**src/rtl/layer_lut_seq_pkg.sv**
```systemverilog
// Shared definitions for the sequential LUT-layer evaluator.
// Holds the FSM state type, the configuration-select encodings, the default
// neuron fan-in and a small width helper used by every file of the block.
package layer_lut_seq_pkg;

  typedef enum logic [1:0] {
    IDLE = 2'd0,
    RUN  = 2'd1,
    DONE = 2'd2
  } state_e;

  localparam logic CFG_SEL_TT    = 1'b0;
  localparam logic CFG_SEL_FANIN = 1'b1;

  localparam int FANIN_DEF = 6;

  // Index width for a table of n entries; never narrower than one bit.
  function automatic int idx_w(input int n);
    return (n > 1) ? $clog2(n) : 1;
  endfunction

endpackage

```
**src/rtl/layer_lut_seq_if.sv**
```systemverilog
// Handshake and configuration bus of layer_lut_seq.
//   in_valid/in_ready/in_vec     : input vector handshake
//   out_valid/out_ready/out_vec  : result handshake
//   cfg_we/cfg_sel/cfg_neur/cfg_data/cfg_ready : configuration write port
// master = stimulus side, slave = the evaluator.
interface layer_lut_seq_if import layer_lut_seq_pkg::*; #(
  parameter int IN_W   = 16,
  parameter int N_NEUR = 16,
  parameter int FANIN  = FANIN_DEF
);

  localparam int TT_W = 2 ** FANIN;
  localparam int NW   = idx_w(N_NEUR);

  logic              in_valid;
  logic              in_ready;
  logic [IN_W-1:0]   in_vec;

  logic              out_valid;
  logic              out_ready;
  logic [N_NEUR-1:0] out_vec;

  logic              cfg_we;
  logic              cfg_sel;
  logic [NW-1:0]     cfg_neur;
  logic [TT_W-1:0]   cfg_data;
  logic              cfg_ready;

  modport master (
    output in_valid, in_vec, out_ready, cfg_we, cfg_sel, cfg_neur, cfg_data,
    input  in_ready, out_valid, out_vec, cfg_ready
  );

  modport slave (
    input  in_valid, in_vec, out_ready, cfg_we, cfg_sel, cfg_neur, cfg_data,
    output in_ready, out_valid, out_vec, cfg_ready
  );

endinterface

```
**src/rtl/layer_lut_bank.sv**
```systemverilog
// Truth-table and fan-in storage for all neurons plus the combinational
// lookup of one neuron against the registered input vector.
// Ports:
//   clk                         : write clock
//   cfg_wr/cfg_sel/cfg_neur/cfg_data : qualified configuration write
//   n                           : neuron being evaluated
//   vec                         : registered input vector
//   lut_bit                     : tt[n][address built from vec and fanin[n]]
// Storage is deliberately not reset so tables survive rst_n.
module layer_lut_bank import layer_lut_seq_pkg::*; #(
  parameter  int IN_W   = 16,
  parameter  int N_NEUR = 16,
  parameter  int FANIN  = FANIN_DEF,
  localparam int TT_W   = 2 ** FANIN,
  localparam int NW     = idx_w(N_NEUR),
  localparam int IDX_W  = idx_w(IN_W),
  localparam int FM_W   = FANIN * IDX_W
) (
  input  logic            clk,
  input  logic            cfg_wr,
  input  logic            cfg_sel,
  input  logic [NW-1:0]   cfg_neur,
  input  logic [TT_W-1:0] cfg_data,
  input  logic [NW-1:0]   n,
  input  logic [IN_W-1:0] vec,
  output logic            lut_bit
);

  (* rom_style = "distributed" *) logic [TT_W-1:0] tt_mem  [N_NEUR];
  (* rom_style = "distributed" *) logic [FM_W-1:0] fan_mem [N_NEUR];

  always_ff @(posedge clk) begin
    if (cfg_wr) begin
      if (cfg_sel == CFG_SEL_TT) tt_mem[cfg_neur]  <= cfg_data;
      else                       fan_mem[cfg_neur] <= cfg_data[FM_W-1:0];
    end
  end

  // The vector is zero-extended to the full index range so that any fan-in
  // index at or beyond IN_W naturally reads as 0.
  logic [2**IDX_W-1:0] vec_ext;
  logic [FM_W-1:0]     fmap;
  logic [FANIN-1:0]    addr;

  always_comb begin
    vec_ext           = '0;
    vec_ext[IN_W-1:0] = vec;
    fmap              = fan_mem[n];
    addr              = '0;
    for (int k = 0; k < FANIN; k++) begin
      addr[k] = vec_ext[fmap[k*IDX_W +: IDX_W]];
    end
    lut_bit = tt_mem[n][addr];
  end

endmodule

```
**src/rtl/layer_lut_seq.sv**
```systemverilog
// Sequential LUT-layer evaluator: accepts an IN_W-bit vector, evaluates
// N_NEUR lookup-table neurons one per cycle and presents the N_NEUR-bit
// result with a valid/ready handshake.
// Ports:
//   clk, rst_n (synchronous, active low)
//   bus      : layer_lut_seq_if.slave (input, result and config handshakes)
//   perf_cnt : completed-vector count
// Build option: LAYER_LUT_SEQ_PERF_EN enables perf_cnt; otherwise it is 0.
//
// state | meaning
// IDLE  | waiting; config writes accepted, cfg_we blocks vector acceptance
// RUN   | evaluating neuron n, one per cycle
// DONE  | result valid, held until out_ready
module layer_lut_seq import layer_lut_seq_pkg::*; #(
  parameter int IN_W   = 16,
  parameter int N_NEUR = 16,
  parameter int FANIN  = FANIN_DEF
) (
  input  logic        clk,
  input  logic        rst_n,
  layer_lut_seq_if.slave bus,
  output logic [31:0] perf_cnt
);

  localparam int NW = idx_w(N_NEUR);

  state_e            state_q, state_d;
  logic [NW-1:0]     n_q, n_d;
  logic [IN_W-1:0]   vec_q, vec_d;
  logic [N_NEUR-1:0] res_q, res_d;

  logic in_rdy;
  logic cfg_rdy;
  logic cfg_wr;
  logic lut_bit;

  layer_lut_bank #(
    .IN_W   (IN_W),
    .N_NEUR (N_NEUR),
    .FANIN  (FANIN)
  ) u_bank (
    .clk      (clk),
    .cfg_wr   (cfg_wr),
    .cfg_sel  (bus.cfg_sel),
    .cfg_neur (bus.cfg_neur),
    .cfg_data (bus.cfg_data),
    .n        (n_q),
    .vec      (vec_q),
    .lut_bit  (lut_bit)
  );

  always_comb begin
    state_d = state_q;
    n_d     = n_q;
    vec_d   = vec_q;
    res_d   = res_q;

    in_rdy  = ((state_q == IDLE) && !bus.cfg_we) ||
              ((state_q == DONE) && bus.out_ready);
    cfg_rdy = (state_q == IDLE);
    cfg_wr  = bus.cfg_we && cfg_rdy;

    case (state_q)
      IDLE: begin
        if (bus.in_valid && in_rdy) begin
          vec_d   = bus.in_vec;
          n_d     = '0;
          res_d   = '0;
          state_d = RUN;
        end
      end
      RUN: begin
        res_d[n_q] = lut_bit;
        if (n_q == NW'(N_NEUR - 1)) begin
          n_d     = '0;
          state_d = DONE;
        end else begin
          n_d = n_q + NW'(1);
        end
      end
      DONE: begin
        if (bus.out_ready) begin
          if (bus.in_valid) begin
            vec_d   = bus.in_vec;
            n_d     = '0;
            res_d   = '0;
            state_d = RUN;
          end else begin
            state_d = IDLE;
          end
        end
      end
      default: state_d = IDLE;
    endcase
  end

  always_ff @(posedge clk) begin
    if (!rst_n) begin
      state_q <= IDLE;
      n_q     <= '0;
      vec_q   <= '0;
      res_q   <= '0;
    end else begin
      state_q <= state_d;
      n_q     <= n_d;
      vec_q   <= vec_d;
      res_q   <= res_d;
    end
  end

  assign bus.in_ready  = in_rdy;
  assign bus.cfg_ready = cfg_rdy;
  assign bus.out_valid = (state_q == DONE);
  assign bus.out_vec   = res_q;

`ifdef LAYER_LUT_SEQ_PERF_EN
  logic [31:0] perf_q, perf_d;

  always_comb begin
    perf_d = perf_q;
    if ((state_q == DONE) && bus.out_ready) perf_d = perf_q + 32'd1;
  end

  always_ff @(posedge clk) begin
    if (!rst_n) perf_q <= '0;
    else        perf_q <= perf_d;
  end

  assign perf_cnt = perf_q;
`else
  assign perf_cnt = '0;
`endif

endmodule

```
**src/flat_wrapper.sv**
```systemverilog
// flat-port wrapper written by rule: the top's interface ports become plain ports
module layer_lut_seq_flat import layer_lut_seq_pkg::*;
#(
  parameter int IN_W   = 16,
  parameter int N_NEUR = 16,
  parameter int FANIN  = FANIN_DEF
)
  (clk, rst_n, perf_cnt, bus_in_valid, bus_in_vec, bus_out_ready, bus_cfg_we, bus_cfg_sel, bus_cfg_neur, bus_cfg_data, bus_in_ready, bus_out_valid, bus_out_vec, bus_cfg_ready);
  layer_lut_seq_if #(.IN_W(IN_W), .N_NEUR(N_NEUR), .FANIN(FANIN)) bus_i ();
  input  logic clk;
  input  logic rst_n;
  output logic [31:0] perf_cnt;
  input wire logic [$bits(bus_i.in_valid)-1:0] bus_in_valid;
  input wire logic [$bits(bus_i.in_vec)-1:0] bus_in_vec;
  input wire logic [$bits(bus_i.out_ready)-1:0] bus_out_ready;
  input wire logic [$bits(bus_i.cfg_we)-1:0] bus_cfg_we;
  input wire logic [$bits(bus_i.cfg_sel)-1:0] bus_cfg_sel;
  input wire logic [$bits(bus_i.cfg_neur)-1:0] bus_cfg_neur;
  input wire logic [$bits(bus_i.cfg_data)-1:0] bus_cfg_data;
  output wire logic [$bits(bus_i.in_ready)-1:0] bus_in_ready;
  output wire logic [$bits(bus_i.out_valid)-1:0] bus_out_valid;
  output wire logic [$bits(bus_i.out_vec)-1:0] bus_out_vec;
  output wire logic [$bits(bus_i.cfg_ready)-1:0] bus_cfg_ready;
  assign bus_i.in_valid = bus_in_valid;
  assign bus_i.in_vec = bus_in_vec;
  assign bus_i.out_ready = bus_out_ready;
  assign bus_i.cfg_we = bus_cfg_we;
  assign bus_i.cfg_sel = bus_cfg_sel;
  assign bus_i.cfg_neur = bus_cfg_neur;
  assign bus_i.cfg_data = bus_cfg_data;
  assign bus_in_ready = bus_i.in_ready;
  assign bus_out_valid = bus_i.out_valid;
  assign bus_out_vec = bus_i.out_vec;
  assign bus_cfg_ready = bus_i.cfg_ready;
  layer_lut_seq #(.IN_W(IN_W), .N_NEUR(N_NEUR), .FANIN(FANIN)) u_core (.clk(clk), .rst_n(rst_n), .bus(bus_i), .perf_cnt(perf_cnt));
endmodule
```
**config.mk**
```make
export PLATFORM = asap7
export DESIGN_NAME = layer_lut_seq_flat
export DESIGN_NICKNAME = d
export VERILOG_FILES = /design/src/rtl/layer_lut_seq_pkg.sv /design/src/rtl/layer_lut_seq_if.sv /design/src/rtl/layer_lut_bank.sv /design/src/rtl/layer_lut_seq.sv /design/src/flat_wrapper.sv
export SDC_FILE = /design/constraint.sdc
export NUM_CORES = 1
export LEC_CHECK = 0
export ABC_AREA = 0
export CAP_MARGIN = 30
export CELL_PAD_IN_SITES_DETAIL_PLACEMENT = 0
export CELL_PAD_IN_SITES_GLOBAL_PLACEMENT = 1
export CORE_MARGIN = 1.5
export CORE_UTILIZATION = 30
export CORNER = WC
export DETAILED_ROUTE_END_ITERATION = 8
export DONT_BUFFER_PORTS = 1
export PLACE_DENSITY = 0.56
export REMOVE_ABC_BUFFERS = 1
export SLEW_MARGIN = 30
export SYNTH_ARGS = -nofsm -noshare
export SYNTH_HDL_FRONTEND = slang
export SYNTH_SLANG_ARGS = --single-unit
```
**constraint.sdc**
```tcl
# times in ps, capacitances in fF
create_clock -name clk -period 840 [get_ports clk]
set_clock_uncertainty 15 [all_clocks]
set_input_delay 126 -clock clk [delete_from_list [all_inputs] [get_ports clk]]
set_output_delay 126 -clock clk [all_outputs]
set_load 5 [all_outputs]
```
==> metrics.yaml, run 1 <==
holdCritPathClass: "in -> reg"
drc_errors: 0
total_power_uw: 5760
tritoncts: "built"
finalHoldViolations: 6
utilization_pct: 32.8
clock_path_buffers: 4
p_per_area_nw_per_um2: 5280
worstMarginPinSlew_ps: 226
rsz0062_at_grt: "true"
die_h_um: 60.9
p_clk_share_pct: 29.2
status: "finished with violations"
via_per_inst: 7.69
clock_latency_ps: 169
synth_area_leaders: "DFFHQNx1, AO21x1, NOR2x1, OA211x2, NAND2x1"
diodes: 0
violations: "negative hold slack, negative setup slack"
coreArea_um2: 3330
ios: 141
rrSetupSlack_ps: -152
start_util_pct: 30.2
finalInstanceArea_um2: 1090
wl_per_cell_um: 2.92
final_max_slew_viol_count: 0
clock-root-buffer: "BUFx16f"
p_int_uw: 4240
yosysSeqAreaShare_pct: 42.1
io_buffers: 0
cp.arrival_ps: 1123
period_share_pct: 118
syn2layout_area_growth_pct: 8.62
hold_ws_ps: -26.7
fmax_mhz: 1010
final_antenna_net_count: 0
routed_wl_mm: 26.3
num_vias: 69200
setup_tns_ps: -2364
seq_power_share_pct: 45.0
dpl.hpwl_mm: 16.1
critical_path.max_fanout: 16
max_cap_violations: 0
synth-seq-cells: 1450
yosysTopAreaCellShare_pct: 42.1
slowest_delay_ps: 117
drt-initial-drc-count: 1440
critical_path_class: "reg -> reg"
drive_above_1_share_pct: 22.0
yosysUniqueCellTypes: 40
cts_sinks: 1450
cp.required_ps: 972
die_w_um: 60.9
grtUsageTotal_pct: 8.17
finalSetupViolCount: 16
synth_cells: 8227
drt_pass1_iterations: 4
placed_cell_area_um2: 1000
switchingPower_uw: 1500
synth_top_flop_cell: "DFFHQNx1"
h-tree-depth: 3
clk_pin_slew_ps: 22
grt_max_degree: 86
slew-limit-headroom_pct: 29.5
nets: 8373
crit_slowest_cell: "DFFHQNx3"
fin_ws_ps: -152
ys_async_sr_fraction_pct: 0
num_rows: 213
pwr-share-comb_pct: 25.9
period_needed_ps: 992
grt_pass1_vias: 60100
synth.avg_cell_area_um2: 0.122
switching_share_pct: 26.1
path_cells: "BUFx12f -> BUFx12f -> OA211x2 -> OR3x1 -> AOI22x1 -> BUFx6f -> NAND2x1 -> OA211x2 -> OA211x2 -> OR4x1 -> BUFx6f -> BUFx3 -> AO21x1 -> OA221x2 -> OA31x2 -> AND4x1 -> AO31x2 -> BUFx12f -> AO22x2"
globalRouteOverflowTotal: 0
critPathCaptureType: "flip-flop"
dp_worst_setup_slack_ps: -159
syn_area_um2: 1000
ir_worst_vdd_v: 0.00216
startpoint_type: "flip-flop"
cts_buffers: 94
yosysWarnings: 1
yosys.area.top_type: "DFFHQNx1"
grt_pass1_wl_mm: 37.6
dieArea_um2: 3710
p_leak_uw: 12.9
gp_congestion: 0.569
layout by cell type (no fill, tap or decap), types with 4 or more instances in the layout:
master,Yosys,routed
AO21x1,1555,1555
AOI211x1,4,4
NAND2x1,690,690
AO22x2,8,8
OR3x1,320,320
TIELOx1,1,32
NOR2x1,1478,1478
BUFx5,0,42
NOR3x1,5,5
AOI221x1,6,6
AND3x1,174,174
BUFx24,0,95
DFFHQNx1,1450,1446
INVx1,706,702
AND2x2,55,55
OA31x2,5,5
OA211x2,739,739
BUFx3,34,53
OR4x1,11,11
INVx5,0,6
BUFx4f,7,15
OAI21x1,46,46
BUFx10,0,39
BUFx12,0,5
AOI21x1,31,31
OA21x2,72,72
AO21x2,4,4
INVx3,0,9
BUFx12f,2,16
BUFx2,748,491
BUFx16f,0,24
DFFHQNx3,0,4
BUFx6f,5,91
OR2x2,39,39
AO211x2,6,6
sequential cells by signal (all words and copies together), names as in the netlist, named ones only:
name and cells:
u_core.n_q 4, u_core.u_bank.tt_mem 1024, u_core.bus.out_vec 16, u_core.u_bank.fan_mem 384, u_core.vec_q 16, u_core.state_q 2
critical path: cells and delay by family (launching register included):
family | cells | cell delay [ps]
buf+inv | 6 | 237
compound gates | 9 | 396
flops | 1 | 117
simple gates | 4 | 183
layout make-up:
type | instances | area [um^2]
clock buffer | 146 | 50.4
inverter | 706 | 31.0
sequential | 1450 | 423
tap | 641 | 18.7
fill | 15300 | 2230
timing repair buffer | 725 | 72.5
clock inverter | 23 | 2.87
multi-input combinational | 5274 | 491
tie | 32 | 1.40
cells in the mapped netlist (all sizes together), types with 4 or more instances:
cell,instances
OA211,739
DFFHQN,1450
OR3,320
NOR2,1478
AND2,56
AO22,10
BUF,796
OAI21,46
AOI221,6
OR2,39
AND3,174
INV,706
NOR3,5
AOI21,31
AOI211,4
OA31,5
OA21,72
OR4,11
AO21,1559
AO211,6
NAND2,690
per-layer routing:
| metal | GRT usage (%) | vias to the layer above | wire (um) |
|---|---|---|---|
| M1 | - | 27200 | - |
| M2 | 20.6 | 39200 | 11900 |
| M3 | 16.5 | 2569 | 12400 |
| M4 | 1.36 | 265 | 1540 |
| M5 | 1.02 | 6 | 415 |
| M6 | 0.0961 | 0 | 32 |
| M7 | 0 | - | 0 |
through the flow:
step	cells	hold slack (ps)
after floorplan	7462	87.6
after detailed placement	8504	90.3
after global placement	8494	90.2
final	8997	-26.7
after global routing	8997	-50.2
after CTS	8916	-58.7
path summary, 6_finish.rpt:
path                                from                           to  depth (start not counted)
min reg2reg  u_core.u_bank.tt_mem[7][46]  u_core.u_bank.tt_mem[7][46]                          2
max                            flip-flop       u_core.bus.out_vec[13]                         19
max reg2reg                    flip-flop       u_core.bus.out_vec[13]                         19
min                                rst_n       u_core.bus.out_vec[10]                          1
cells by family after synthesis:
kind of cell / share of synthesized area (%)
other: 0.00435
DFF: 42.1
and+or+nand+nor: 24.3
AOI/OAI and AO/OA: 24.6
buffers and inverters: 9.00
timing repair:
action	CTS	global route
setup endpoints to repair	16	16
pin swaps	1	1
resized for setup	7	6
endpoints found under the hold margin	1450	40
hold buffers	237	19
setup buffers	5	0
cloned	1	0
power by group through the flow:
stage	clock [uW]	sequential (uW)	combinational, uW
6_report	1680	2590	1490
5_1_grt	1750	2620	1570
4_1_cts	1700	2590	1470
3_5_place_dp	0	2640	1420
3_3_place_gp	0	2640	1410
2_1_floorplan	0	2640	1610
No activity file was read; power rests on OpenSTA's default activity.
==> inputs of run 2 (changes only) <==
Settings changed: CORE_UTILIZATION 30 to 23, PLACE_DENSITY 0.56 to 0.46.
==> run 2 against run 1 <==
The run ends with negative setup slack unresolved; non-clock buffer count is 4 lower; largest power group unchanged; die area grew 29%; sequential power about the same.
==> metrics.yaml, run 2 (same netlist as run 1, synthesis figures left out) <==
status: "finished with violations"
violations: "negative setup slack"
fillCellCount: 18800
period_needed_ps: 1019
ff2ff_path_depth: 19
hold_start: "bus_cfg_data[6]"
ios: 141
drt-initial-drc-count: 1543
gp_congestion: 0.550
drive_above_1_share_pct: 22.1
fin_ws_ps: -179
die_h_um: 69.1
clock-root-buffer: "BUFx16f"
fmax_mhz: 981
holdCritPathClass: "in -> reg"
critical_path.max_fanout: 12
grt_pass1_vias: 60100
dpl.hpwl_mm: 18.1
clock_path_buffers: 4
crit_path_frequent_cell: "BUFx6f"
startpoint_type: "flip-flop"
ir_worst_vdd_v: 0.00223
final_common_cell: "AO21x1"
dp_cells: 8649
grtUsageTotal_pct: 6.95
syn2layout_area_growth_pct: 9.09
final_cell_mix: "AO21x1, NOR2x1, DFFHQNx1"
crit_slowest_cell: "DFFHQNx3"
p_per_area_nw_per_um2: 5320
max_cap_violations: 0
coreArea_um2: 4350
drt_pass1_iterations: 4
die_w_um: 69.1
cp.required_ps: 960
final_antenna_net_count: 0
utilization_pct: 25.2
worstMarginPinSlew_ps: 209
critical_path_class: "reg -> reg"
path_cells: "BUFx12f -> BUFx6f -> BUFx6f -> BUFx3 -> OA211x2 -> OR3x1 -> AND3x1 -> BUFx6f -> OA21x2 -> AO211x2 -> OA211x2 -> OR4x1 -> AND2x2 -> NAND2x1 -> BUFx2 -> AOI221x1 -> NOR3x2 -> AO31x2 -> AO22x2"
h-tree-depth: 3
num_vias: 69700
slew-limit-headroom_pct: 34.6
top_register: "u_core.u_bank.tt_mem"
num_rows: 244
drc_errors: 0
grt_pass1_wl_mm: 40.4
cp.arrival_ps: 1140
clk_pin_slew_ps: 21
cts_buffers: 98
routed_wl_mm: 28.9
tritoncts: "built"
placed_cell_area_um2: 1010
stdcell_count: 9096
grt_max_degree: 90
finalInstanceArea_um2: 1100
diodes: 0
rsz0062_at_grt: "true"
finalHoldViolations: 0
wl_per_cell_um: 3.18
critPathCaptureType: "flip-flop"
crit_family: "compound AO/OA/AOI/OAI gates"
top_regs: "u_core.u_bank.tt_mem (1024), u_core.u_bank.fan_mem (384)"
final_max_slew_viol_count: 0
globalRouteOverflowTotal: 0
cts_sinks: 1450
start_util_pct: 23.1
nets: 8374
holdPathStages: 3
largest_reg_flops: 1024
clock_latency_ps: 173
dieArea_um2: 4770
via_per_inst: 7.66
finalSetupViolCount: 16
crit_buf_inv: 6
hold_ws_ps: 15.2
slowest_delay_ps: 131
p_leak_uw: 12.9
crit_cells: 19
io_buffers: 0
period_share_pct: 121
-- run 2: cell count changes in the layout (fill, tap and decap cells not counted), sizes merged --
cell and delta:
CKINVDC +1, AO31 +1, BUF +16, INV -12
-- run 2: path summary, 6_finish.rpt --
| check | to | slack, ps |
|---|---|---|
| worst min register to register | u_core.u_bank.tt_mem[7][57] | 91 |
| worst max-delay path | u_core.bus.out_vec[6] | -179 |
| worst max register to register | u_core.bus.out_vec[6] | -179 |
| worst min-delay path | u_core.u_bank.tt_mem[11][6] | 15 |
-- run 2: layout make-up --
class                           instances  area (um^2)  share of cell area, %
Tap cell                              734         21.4                   1.95
Inverter                              706         31.1                   2.83
Timing Repair Buffer                  721         72.7                   6.63
Multi-Input combinational cell       5275          492                   44.9
Sequential cell                      1450          423                   38.6
Tie cell                               32         1.40                  0.128
Clock buffer                          166         52.5                   4.79
Clock inverter                         12         2.11                  0.193
-- run 2: per-layer routing --
layer / GRT usage [%] / wire, um / share of wire [%]
M2: 17.6 / 13500 / 47
M3: 14.0 / 13500 / 47
M4: 1.29 / 1520 / 5.3
M5: 0.735 / 372 / 1.3
M6: 0 / 4 / 0.014
M7: 0 / 0 / 0
-- run 2: worst min-delay path: cells and delay by family --
family / cells / cell delay (ps)
buffers and inverters: 2 / 54
AOI/OAI and AO/OA: 1 / 32
-- run 2: repair_timing --
item / CTS / global route
pin swaps: 21 / 5
endpoints found under the hold margin: 1450 / 60
endpoints found under the setup margin: 16 / 16
gates cloned: 5 / 0
setup buffers: 8 / 1
hold buffers: 180 / 18
-- run 2: metrics by stage --
stage	setup TNS (ps)	setup slack, ps	total power (uW)
CTS	-2732	-174	5850
detailed placement	-3068	-200	4070
global route	-3179	-203	6020
floorplan	-462939	-11392	4250
global placement	-3046	-199	4070
finish	-2825	-179	5830
-- run 2: where the power goes --
part           internal (uW)  switching (uW)
clock                   1090             624
sequential              2290             299
combinational            908             606
total                   4290            1530
